### src/rtl/adder_share_arbiter_pkg.sv
// rtl/adder_share_arbiter_pkg.sv - shared constants and state type for the adder share arbiter
package adder_share_arbiter_pkg;

    localparam int DATA_W  = 4;
    localparam int NUM_REQ = 2;

    typedef enum logic {
        IDLE = 1'b0,
        HOLD = 1'b1
    } state_t;

endpackage

### src/rtl/adder_share_arbiter_fourbitadder.sv
// rtl/adder_share_arbiter_fourbitadder.sv - combinational 4-bit modulo-16 adder, carry discarded
module fourbitadder (
    input  logic [3:0] A,
    input  logic [3:0] B,
    output logic [3:0] Y
);

    assign Y = A + B;

endmodule

### src/rtl/adder_share_arbiter.sv
// rtl/adder_share_arbiter.sv - round-robin sharing of one 4-bit adder between two requesters
module adder_share_arbiter
    import adder_share_arbiter_pkg::*;
#(
    parameter int unsigned PRIO_RESET = 0
) (
    input  logic              clk,
    input  logic              reset,
    input  logic              req0_valid,
    input  logic [DATA_W-1:0] req0_a,
    input  logic [DATA_W-1:0] req0_b,
    output logic              req0_ready,
    input  logic              req1_valid,
    input  logic [DATA_W-1:0] req1_a,
    input  logic [DATA_W-1:0] req1_b,
    output logic              req1_ready,
    output logic              rsp_valid,
    output logic [DATA_W-1:0] rsp_sum,
    output logic              rsp_id,
    input  logic              rsp_ready,
    output logic              busy
);

    // The pointer stores the last granted requester, so reset loads the
    // opposite of PRIO_RESET to make PRIO_RESET win the first tie.
    localparam logic LAST_RESET = (PRIO_RESET == 0) ? 1'b1 : 1'b0;

    state_t            state_q, state_d;
    logic [DATA_W-1:0] rsp_sum_q, rsp_sum_d;
    logic              rsp_id_q, rsp_id_d;
    logic              last_q, last_d;

    logic              slot_free;
    logic              grant;
    logic              grant_id;
    logic [DATA_W-1:0] add_a;
    logic [DATA_W-1:0] add_b;
    logic [DATA_W-1:0] add_y;

    fourbitadder u_adder (
        .A (add_a),
        .B (add_b),
        .Y (add_y)
    );

    always_comb begin
        slot_free = (state_q == IDLE) || rsp_ready;
        grant_id  = (req0_valid && req1_valid) ? ~last_q : req1_valid;
        grant     = !reset && slot_free && (req0_valid || req1_valid);

        add_a = grant_id ? req1_a : req0_a;
        add_b = grant_id ? req1_b : req0_b;

        req0_ready = grant && !grant_id;
        req1_ready = grant && grant_id;

        state_d   = state_q;
        rsp_sum_d = rsp_sum_q;
        rsp_id_d  = rsp_id_q;
        last_d    = last_q;

        // A consumed result is replaced in the same cycle when a request is waiting.
        if (grant) begin
            state_d   = HOLD;
            rsp_sum_d = add_y;
            rsp_id_d  = grant_id;
            last_d    = grant_id;
        end else if (state_q == HOLD && rsp_ready) begin
            state_d = IDLE;
        end
    end

    always_ff @(posedge clk) begin
        if (reset) begin
            state_q   <= IDLE;
            rsp_sum_q <= '0;
            rsp_id_q  <= 1'b0;
            last_q    <= LAST_RESET;
        end else begin
            state_q   <= state_d;
            rsp_sum_q <= rsp_sum_d;
            rsp_id_q  <= rsp_id_d;
            last_q    <= last_d;
        end
    end

    assign rsp_valid = (state_q == HOLD);
    assign busy      = (state_q == HOLD);
    assign rsp_sum   = rsp_sum_q;
    assign rsp_id    = rsp_id_q;

endmodule

### config.mk
export PLATFORM = ihp-sg13g2
export DESIGN_NAME = adder_share_arbiter
export DESIGN_NICKNAME = d
export VERILOG_FILES = /design/src/rtl/adder_share_arbiter_pkg.sv /design/src/rtl/adder_share_arbiter_fourbitadder.sv /design/src/rtl/adder_share_arbiter.sv
export SDC_FILE = /design/constraint.sdc
export NUM_CORES = 1
export LEC_CHECK = 0
export BUFFER_PORTS_ARGS = -buffer_cell sg13g2_buf_2
export CORE_AREA = 20 20 83 86
export CTS_BUF_LIST = sg13g2_buf_2 sg13g2_buf_4 sg13g2_buf_8
export DETAILED_ROUTE_END_ITERATION = 6
export DIE_AREA = 0 0 103 106
export GPL_TIMING_DRIVEN = 0
export PLACE_DENSITY = 0.55
export SLEW_MARGIN = 20
export SYNTH_ARGS = -nofsm -noshare
export SYNTH_HDL_FRONTEND = slang
export SYNTH_SLANG_ARGS = --single-unit
export TNS_END_PERCENT = 20
### constraint.sdc
create_clock -name clk -period 0.8 [get_ports clk]
set_input_delay 0.04 -clock clk [delete_from_list [all_inputs] [get_ports clk]]
set_output_delay 0.04 -clock clk [all_outputs]
set_load 0.01 [all_outputs]
==> results of run 1 <==
## through the flow
step                      cells  setup TNS (ns)  hold slack [ns]  cell area (sq um)
after global routing        114          -0.605           0.0615               1400
after CTS                   113          -0.277           0.0561               1400
final                       114          -0.234           0.0561               1400
after global placement      103         -0.0457            0.220               1290
after floorplan              74               0           0.0927               1030
after detailed placement    104          -0.558            0.219               1300
## power by group
| group | switching (uW) | internal (uW) |
|---|---|---|
| clock network | 80.1 | 77.7 |
| registers | 10.9 | 514 |
| logic | 109 | 132 |
## repair_timing
| item | 4_1_cts | 5_1_grt |
|---|---|---|
| pin swaps | 4 | 1 |
| cloned | 0 | 0 |
| setup endpoints to repair | 8 | 8 |
| resized for setup | 5 | 0 |
| setup buffers | 5 | 1 |
## worst max path at each step
stage	end	slack, ns	depth (start not counted)
after floorplan	rsp_sum[3]	0.004	6
after global placement	rsp_sum[3]	-0.05	6
after detailed placement	rsp_sum[3]	-0.20	7
after CTS	req0_ready	-0.07	6
after global routing	req0_ready	-0.12	6
final	req0_ready	-0.06	6
## Yosys cell counts, drive strengths merged
cell    count
mux2        1
o21ai       5
a21o        1
nand2b      2
inv         1
nand3       4
or2         3
tiehi       1
buf         2
dfrbpq      7
nor2        9
nand3b      6
nor2b       1
a22oi       2
xnor2       6
xor2        6
nand2       4
a21oi       7
## state kept, by name (all words and copies together), names as in the netlist
register and cells:
busy 1, rsp_id 1, last_q 1, rsp_sum 4
## cells by family after synthesis
logic type,after synthesis
AO/OA/AOI/OAI,15
XOR/XNOR,12
buffers and inverters,3
flip-flops,7
multiplexers,1
other,1
AND/OR/NAND/NOR,29
## per-layer routing
metal   track usage  vias up
Metal4            0        0
Metal2       0.0634      219
Metal3       0.0550        4
Metal1            -      319
Metal5            0        -
## cell type report
| type | instances | area (sq um) | area share |
|---|---|---|---|
| multi-input combinational | 57 | 611 | 0.435 |
| sequential | 7 | 345 | 0.245 |
| timing repair buffer | 36 | 337 | 0.240 |
| tie | 7 | 50.8 | 0.0362 |
| clock buffer | 3 | 27.2 | 0.0194 |
| buffer | 2 | 21.8 | 0.0155 |
| clock inverter | 1 | 5.44 | 0.00388 |
| inverter | 1 | 5.44 | 0.00388 |
## worst max-delay path, stage by stage, from the launching register on
cell and delay (ns):
dfrbpq_1 0.18, nand2b_1 0.05, nand3b_1 0.10, buf_4 0.10
buf_8 0.07, nor2_2 0.06, buf_2 0.10
==> run summary, run 1 <==
Drt wl/cell: 19.7 um
Max-fanout violation count: 0
Clk root buf: buf_2
Cells after Synth: 68
Global-route wire length before repair: 3430 um
Synth Cell Area: 985 sq um
Slew @ Worst Pin: 0.177 ns
Tmin final: 0.856 ns
Pwr dens: 658 mW/mm^2
# hold bufs at CTS: 0
Sequential cell area fraction in the yosys report: 0.348
Pin count of the biggest net entering global routing: 9
Slew Limit Fails: 0
Share of layout cells above drive strength 1: 0.351
DR vias: 542
Initial DRC count: 22
Initial core utilization: 0.261
Final WL: 2250 um
Crit end category: output port
CP Launch Point: busy
Worst hold path depth: 2
Core area: 0.00377 sq mm
Reg2Reg Setup Slack: -0.05 ns
Setup WS pre-CTS: -0.199 ns
Die H: 106 um
Die Wd: 103 um
Grt ovf: 0
Routed vias/inst: 4.75
Clock Skew: 0.00155 ns
Crit path kind: flop to output port
Main combinational cell family by area after synthesis: simple AND/OR/NAND/NOR gates
Post-route DRC violation count: 0
Netlist cell types: 21
Critical Path RT: 0.76 ns
Period Utilization, post-route: 1.07
Setup violators final: 5
Yosys reg bits: 7
Fmax: 1170 MHz
R2R cell count: 7
All-layer global routing usage: 0.0294
Synth top area share: 0.348
I/O pin cnt: 30
Leakage: 0.151 uW
HP Class: input pin to flop
H-tree Lvls: 1
TritonCTS buffer count: 3
Tot Pwr: 924 uW
Top layer in use: Metal4
Hold_sp: reset
CTS tree: done
Remaining antenna violation count after routing: 0
Critical path fanouts, max: 3
Clock-pin slew on the worst setup and hold paths: 0.05 ns
First-pass detailed-route iteration total: 4
XOR/XNOR share of the synthesized area: 0.177
Hold EP: busy
Normalized max-slew margin: 0.929
Routed wl Metal3: 1180 um
IO buf count: 29
Hold Violations, Final: 0
Top cells by area, synth: dfrbpq_1, xnor2_1, xor2_1
Tap cells: 0
Initial antenna violation count: 0
DR WL Metal4: 26 um
Metal2 wire length: 1040 um
Area Growth Syn to Fin: 42.5%
Largest area contributor in the netlist: dfrbpq_1
Max Cap Violations: 0
Clk Latency, worst-skew pair: 0.15 ns
Commonest non-fill, non-tap cell in the layout: buf_2
CP Data Arrival Time: 0.82 ns
Violated checks: negative setup slack
R2r startpoint: busy
Vias in the first global route: 622
Row cnt: 16
Area of the die: 0.0109 sq mm
Reg-to-Reg End: rsp_sum[3]
Slack of the critical path: -0.0560 ns
Post-synthesis mux area share: 0.0203
DP HPWL: 1830 um
CP Launch Type: flop
Ys Warns: 1
Antenna cells: 0
Gpl congestion: 0.538
Filler cell count in the final layout: 270
Util after Layout: 0.372
Leading cell types in the layout, fill and taps excluded: buf_2, nor2_1, tiehi
Simple-Gate Fraction of Synth Area: 0.269
# nets final: 136
Clk buf depth: 2
RSZ-0062 raised after global routing: yes
Clock net sink count: 7
Compound-Gate Fraction of Synth Area: 0.151
Mean Syn Cell Area: 14.5 sq um
Worst IR Drop VDD: 5.57 mV
Outcome: complete, but fails checks
Note: power is estimated with default switching activity, not from simulation.
==> run 2: changes to the inputs <==
--- a/config.mk
+++ b/config.mk
@@ -10,7 +10,6 @@
 export CTS_BUF_LIST = sg13g2_buf_2 sg13g2_buf_4 sg13g2_buf_8
 export DETAILED_ROUTE_END_ITERATION = 6
 export DIE_AREA = 0 0 103 106
-export GPL_TIMING_DRIVEN = 0
 export PLACE_DENSITY = 0.55
 export SLEW_MARGIN = 20
 export SYNTH_ARGS = -nofsm -noshare
==> run summary, run 2 (synthesis gave the netlist of run 1 again) <==
Outcome: complete, but fails checks
Violated checks: negative setup slack
Final instance area: 0.00144 sq mm
Leakage: 0.147 uW
Initial core utilization: 0.261
Max Cap Violations: 0
Non-filler cells, final: 120
Clock Power Share: 0.170
Max-fanout violation count: 0
Crit end category: output port
# hold bufs at CTS: 0
Pwr dens: 649 mW/mm^2
First-pass detailed-route iteration total: 4
Dpl cell area: 0.00133 sq mm
CTS tree: done
Remaining antenna violation count after routing: 0
Int Power: 724 uW
TritonCTS buffer count: 3
Normalized max-slew margin: 0.945
Global-route wire length before repair: 3540 um
Row cnt: 16
Critical path fanouts, max: 3
Share of layout cells above drive strength 1: 0.333
Critical Path RT: 0.76 ns
Die H: 106 um
Tmin final: 0.921 ns
Clk buf depth: 2
# nets final: 142
Worst IR Drop VDD: 2.07 mV
Switching Fraction: 0.225
Crit path kind: flop to output port
IO buf count: 29
Initial antenna violation count: 0
Area Growth Syn to Fin: 46.0%
Slack of the critical path: -0.121 ns
CP Data Arrival Time: 0.88 ns
Util after Layout: 0.381
CP Launch Type: flop
Commonest non-fill, non-tap cell in the layout: buf_2
Initial DRC count: 22
Clk root buf: buf_2
Clock net sink count: 7
Pin count of the biggest net entering global routing: 8
Routed vias/inst: 4.93
All-layer global routing usage: 0.0303
Area of the die: 0.0109 sq mm
Vias in the first global route: 630
Hold Violations, Final: 0
Antenna cells: 0
Slew Limit Fails: 0
Slew @ Worst Pin: 0.139 ns
I/O pin cnt: 30
Number of flip-flops under the largest register name: 4
RSZ-0062 raised after global routing: yes
Grt ovf: 0
Final WL: 2430 um
Post-route DRC violation count: 0
Hold slack: 0.110 ns
DP Cell Count: 109
Leading cell types in the layout, fill and taps excluded: buf_2, buf_1, nor2_1, dfrbpq_1, tiehi
Die Wd: 103 um
Drt wl/cell: 20.3 um
Reg power frac: 0.564
DP HPWL: 1910 um
HP Class: input pin to flop
Fmax: 1090 MHz
Clock Skew: 0.00199 ns
Period Utilization, post-route: 1.15
Clk Latency, worst-skew pair: 0.15 ns
Clock-pin slew on the worst setup and hold paths: 0.04 ns
Gpl congestion: 0.532
Core area: 0.00377 sq mm
Psw: 211 uW
DR vias: 592
Tot Pwr: 934 uW
Tap cells: 0
Combinational Power Share: 0.266
Setup violators final: 8
H-tree Lvls: 1
==> run 2: critical path: stages (launching register included) <==
cell,delay (ns)
dfrbpq_1,0.18
nand2b_1,0.07
nand3b_1,0.16
buf_2,0.13
nor2_2,0.05
buf_1,0.07
buf_2,0.08
==> run 2: per-stage QoR <==
step,setup slack (ns),TNS (ns)
global route,-0.185,-1.21
floorplan,0.00444,0
global placement,-0.0106,-0.0106
finish,-0.121,-0.777
CTS,-0.0839,-0.208
detailed placement,-0.0357,-0.0406
==> run 2: final timing paths <==
path	from	to	slack, ns	depth (start not counted)
worst min-delay path	req1_valid	busy	0.11	3
worst max register to register	busy	last_q	-0.12	7
worst max-delay path	busy	req0_ready	-0.12	6
worst min register to register	rsp_id	rsp_id	0.30	2
==> run 2: cell type report <==
class	count	area, sq um
clock inverters	1	5.44
flip-flops and latches	7	343
clock buffers	3	27.2
multi-input cells	57	613
repair buffers	44	394
inverters	1	5.44
tie cells	7	50.8
fillers	280	2340
==> run 2: what timing repair did <==
item	4_1_cts	5_1_grt
cloned	0	0
gates resized for setup	2	4
endpoints found under the setup margin	5	8
pin swaps	3	1
setup buffers	4	3
==> run 2: per-layer routing <==
layer	vias up	global-route usage	routed length [um]
Metal1	331	-	-
Metal2	255	0.0676	1160
Metal3	6	0.0553	1240
Metal4	0	0	27
Metal5	-	0	0
==> run 2: power groups by stage <==
stage | Sequential (uW) | Combinational [uW] | Clock [uW]
5_1_grt | 528 | 275 | 181
3_3_place_gp | 532 | 227 | 0
3_5_place_dp | 532 | 230 | 0
2_1_floorplan | 535 | 121 | 0
4_1_cts | 526 | 238 | 165
6_report | 527 | 248 | 159
==> run 3: changes to the inputs <==
--- a/config.mk
+++ b/config.mk
@@ -11,6 +11,7 @@
 export DETAILED_ROUTE_END_ITERATION = 6
 export DIE_AREA = 0 0 103 106
 export PLACE_DENSITY = 0.55
+export SKIP_CTS_REPAIR_TIMING = 1
 export SLEW_MARGIN = 20
 export SYNTH_ARGS = -nofsm -noshare
 export SYNTH_HDL_FRONTEND = slang
==> run summary, run 3 (synthesis gave the netlist of run 1 again) <==
Outcome: complete, but fails checks
Violated checks: negative setup slack
Top delay family on crit path: buffers and inverters
Number of flip-flops under the largest register name: 4
Period Utilization, post-route: 1.14
Final instance area: 0.00139 sq mm
Psw: 203 uW
Critical path fanouts, max: 4
Crit end category: output port
Global-route wire length before repair: 3430 um
Leakage: 0.149 uW
Critical Path RT: 0.76 ns
Final TNS setup: -0.275 ns
# nets final: 139
Setup violators final: 4
Initial core utilization: 0.261
Clock Power Share: 0.175
CP Launch Type: flop
GRT Metal3 Usage: 0.0546
DP HPWL: 1910 um
Row cnt: 16
Reg2Reg Setup Slack: -0.08 ns
Share of layout cells above drive strength 1: 0.316
HP Class: input pin to flop
Most used cell, CP: buf_2
Clk buf depth: 2
R2r startpoint: busy
DR vias: 562
CP Data Arrival Time: 0.87 ns
Reg power frac: 0.572
Tap cells: 0
Final WL: 2240 um
Drt wl/cell: 19.2 um
First-pass detailed-route iteration total: 3
Crit path kind: flop to output port
Routed wl Metal3: 1200 um
Fmax: 1100 MHz
Clock net sink count: 7
Metal4 GRT Util: 0
Max Cap Violations: 0
Metal2 wire length: 1020 um
Area Growth Syn to Fin: 41.4%
DR WL Metal4: 28 um
Setup WS pre-CTS: -0.0357 ns
Clk root buf: buf_2
Combinational Power Share: 0.253
Dpl cell area: 0.00133 sq mm
Max-fanout violation count: 0
Commonest non-fill, non-tap cell in the layout: buf_2
Gpl congestion: 0.532
Hold EP: busy
GR Util Metal2: 0.0648
Worst path bufs/invs: 3
R2R cell count: 7
Normalized max-slew margin: 0.944
RSZ-0062 raised after global routing: yes
Pin count of the biggest net entering global routing: 8
IO buf count: 29
TritonCTS buffer count: 3
Initial DRC count: 20
Remaining antenna violation count after routing: 0
Pwr dens: 658 mW/mm^2
I/O pin cnt: 30
GR peak layer: Metal2
Clk Latency, worst-skew pair: 0.15 ns
Hold Violations, Final: 0
Leading cell types in the layout, fill and taps excluded: buf_2, buf_1, nor2_1, dfrbpq_1, tiehi
Crit-path cells: nand2b_1 > nand3b_1 > buf_2 > nor2_2 > buf_1 > buf_2
H-tree Lvls: 1
Tmin final: 0.911 ns
Critical-path top delay cell: dfrbpq_1
Core area: 0.00377 sq mm
Clock Skew: 0.00333 ns
Die H: 106 um
Initial antenna violation count: 0
Vias in the first global route: 598
Area of the die: 0.0109 sq mm
Hold slack: 0.105 ns
Grt ovf: 0
Worst hold path depth: 3
Reg-to-Reg End: rsp_sum[3]
Post-route DRC violation count: 0
Hold_sp: req1_valid
Antenna cells: 0
Clock-pin slew on the worst setup and hold paths: 0.04 ns
Die Wd: 103 um
Switching Fraction: 0.222
Worst IR Drop VDD: 2.06 mV
Slew @ Worst Pin: 0.141 ns
All-layer global routing usage: 0.0296
Int Power: 714 uW
Slack of the critical path: -0.111 ns
Slew Limit Fails: 0
Routed vias/inst: 4.80
Crit path largest cell delay: 0.18 ns
CTS tree: done
## run 3: cell count changes in the layout (fill, tap and decap cells not counted), sizes merged
cell  previous run  this run
buf             47        44
## run 3: final cells by class
type / instances / area [sq um]
clock buffer: 3 / 27.2
multi-input combinational: 57 / 608
tie: 7 / 50.8
fill: 285 / 2380
clock inverter: 1 / 5.44
inverter: 1 / 5.44
sequential: 7 / 343
timing repair buffer: 41 / 354
## run 3: how the worst max path moves through the flow
stage	from	endpoint	cells after the start	slack, ns
floorplan	busy	rsp_sum[3]	6	0.004
global placement	busy	rsp_sum[3]	6	-0.01
detailed placement	busy	rsp_sum[3]	6	-0.04
CTS	busy	req0_ready	6	-0.15
global route	busy	req0_ready	6	-0.19
finish	busy	req0_ready	6	-0.11
## run 3: metrics by stage
step	total power, uW	util	cells
after floorplan	656	-	74
after global placement	759	0.352	109
after detailed placement	761	0.352	109
after CTS	922	0.361	113
after global routing	969	0.369	117
final	918	0.369	117
## run 3: tightest hold or removal path, cell delays in order
cell and delay, ns:
buf_2 0.06, nor2_1 0.06, a21oi_1 0.06
## run 3: routing by layer
metal	vias up	part of all wire
Metal2	229	0.45
Metal4	0	0.012
Metal1	326	-
Metal5	-	0
Metal3	7	0.53
## run 3: power by group through the flow
stage	logic, uW	clock network [uW]	registers (uW)
2_1_floorplan	121	0	535
5_1_grt	260	181	528
4_1_cts	231	165	526
6_report	232	160	525
3_5_place_dp	230	0	532
3_3_place_gp	227	0	532
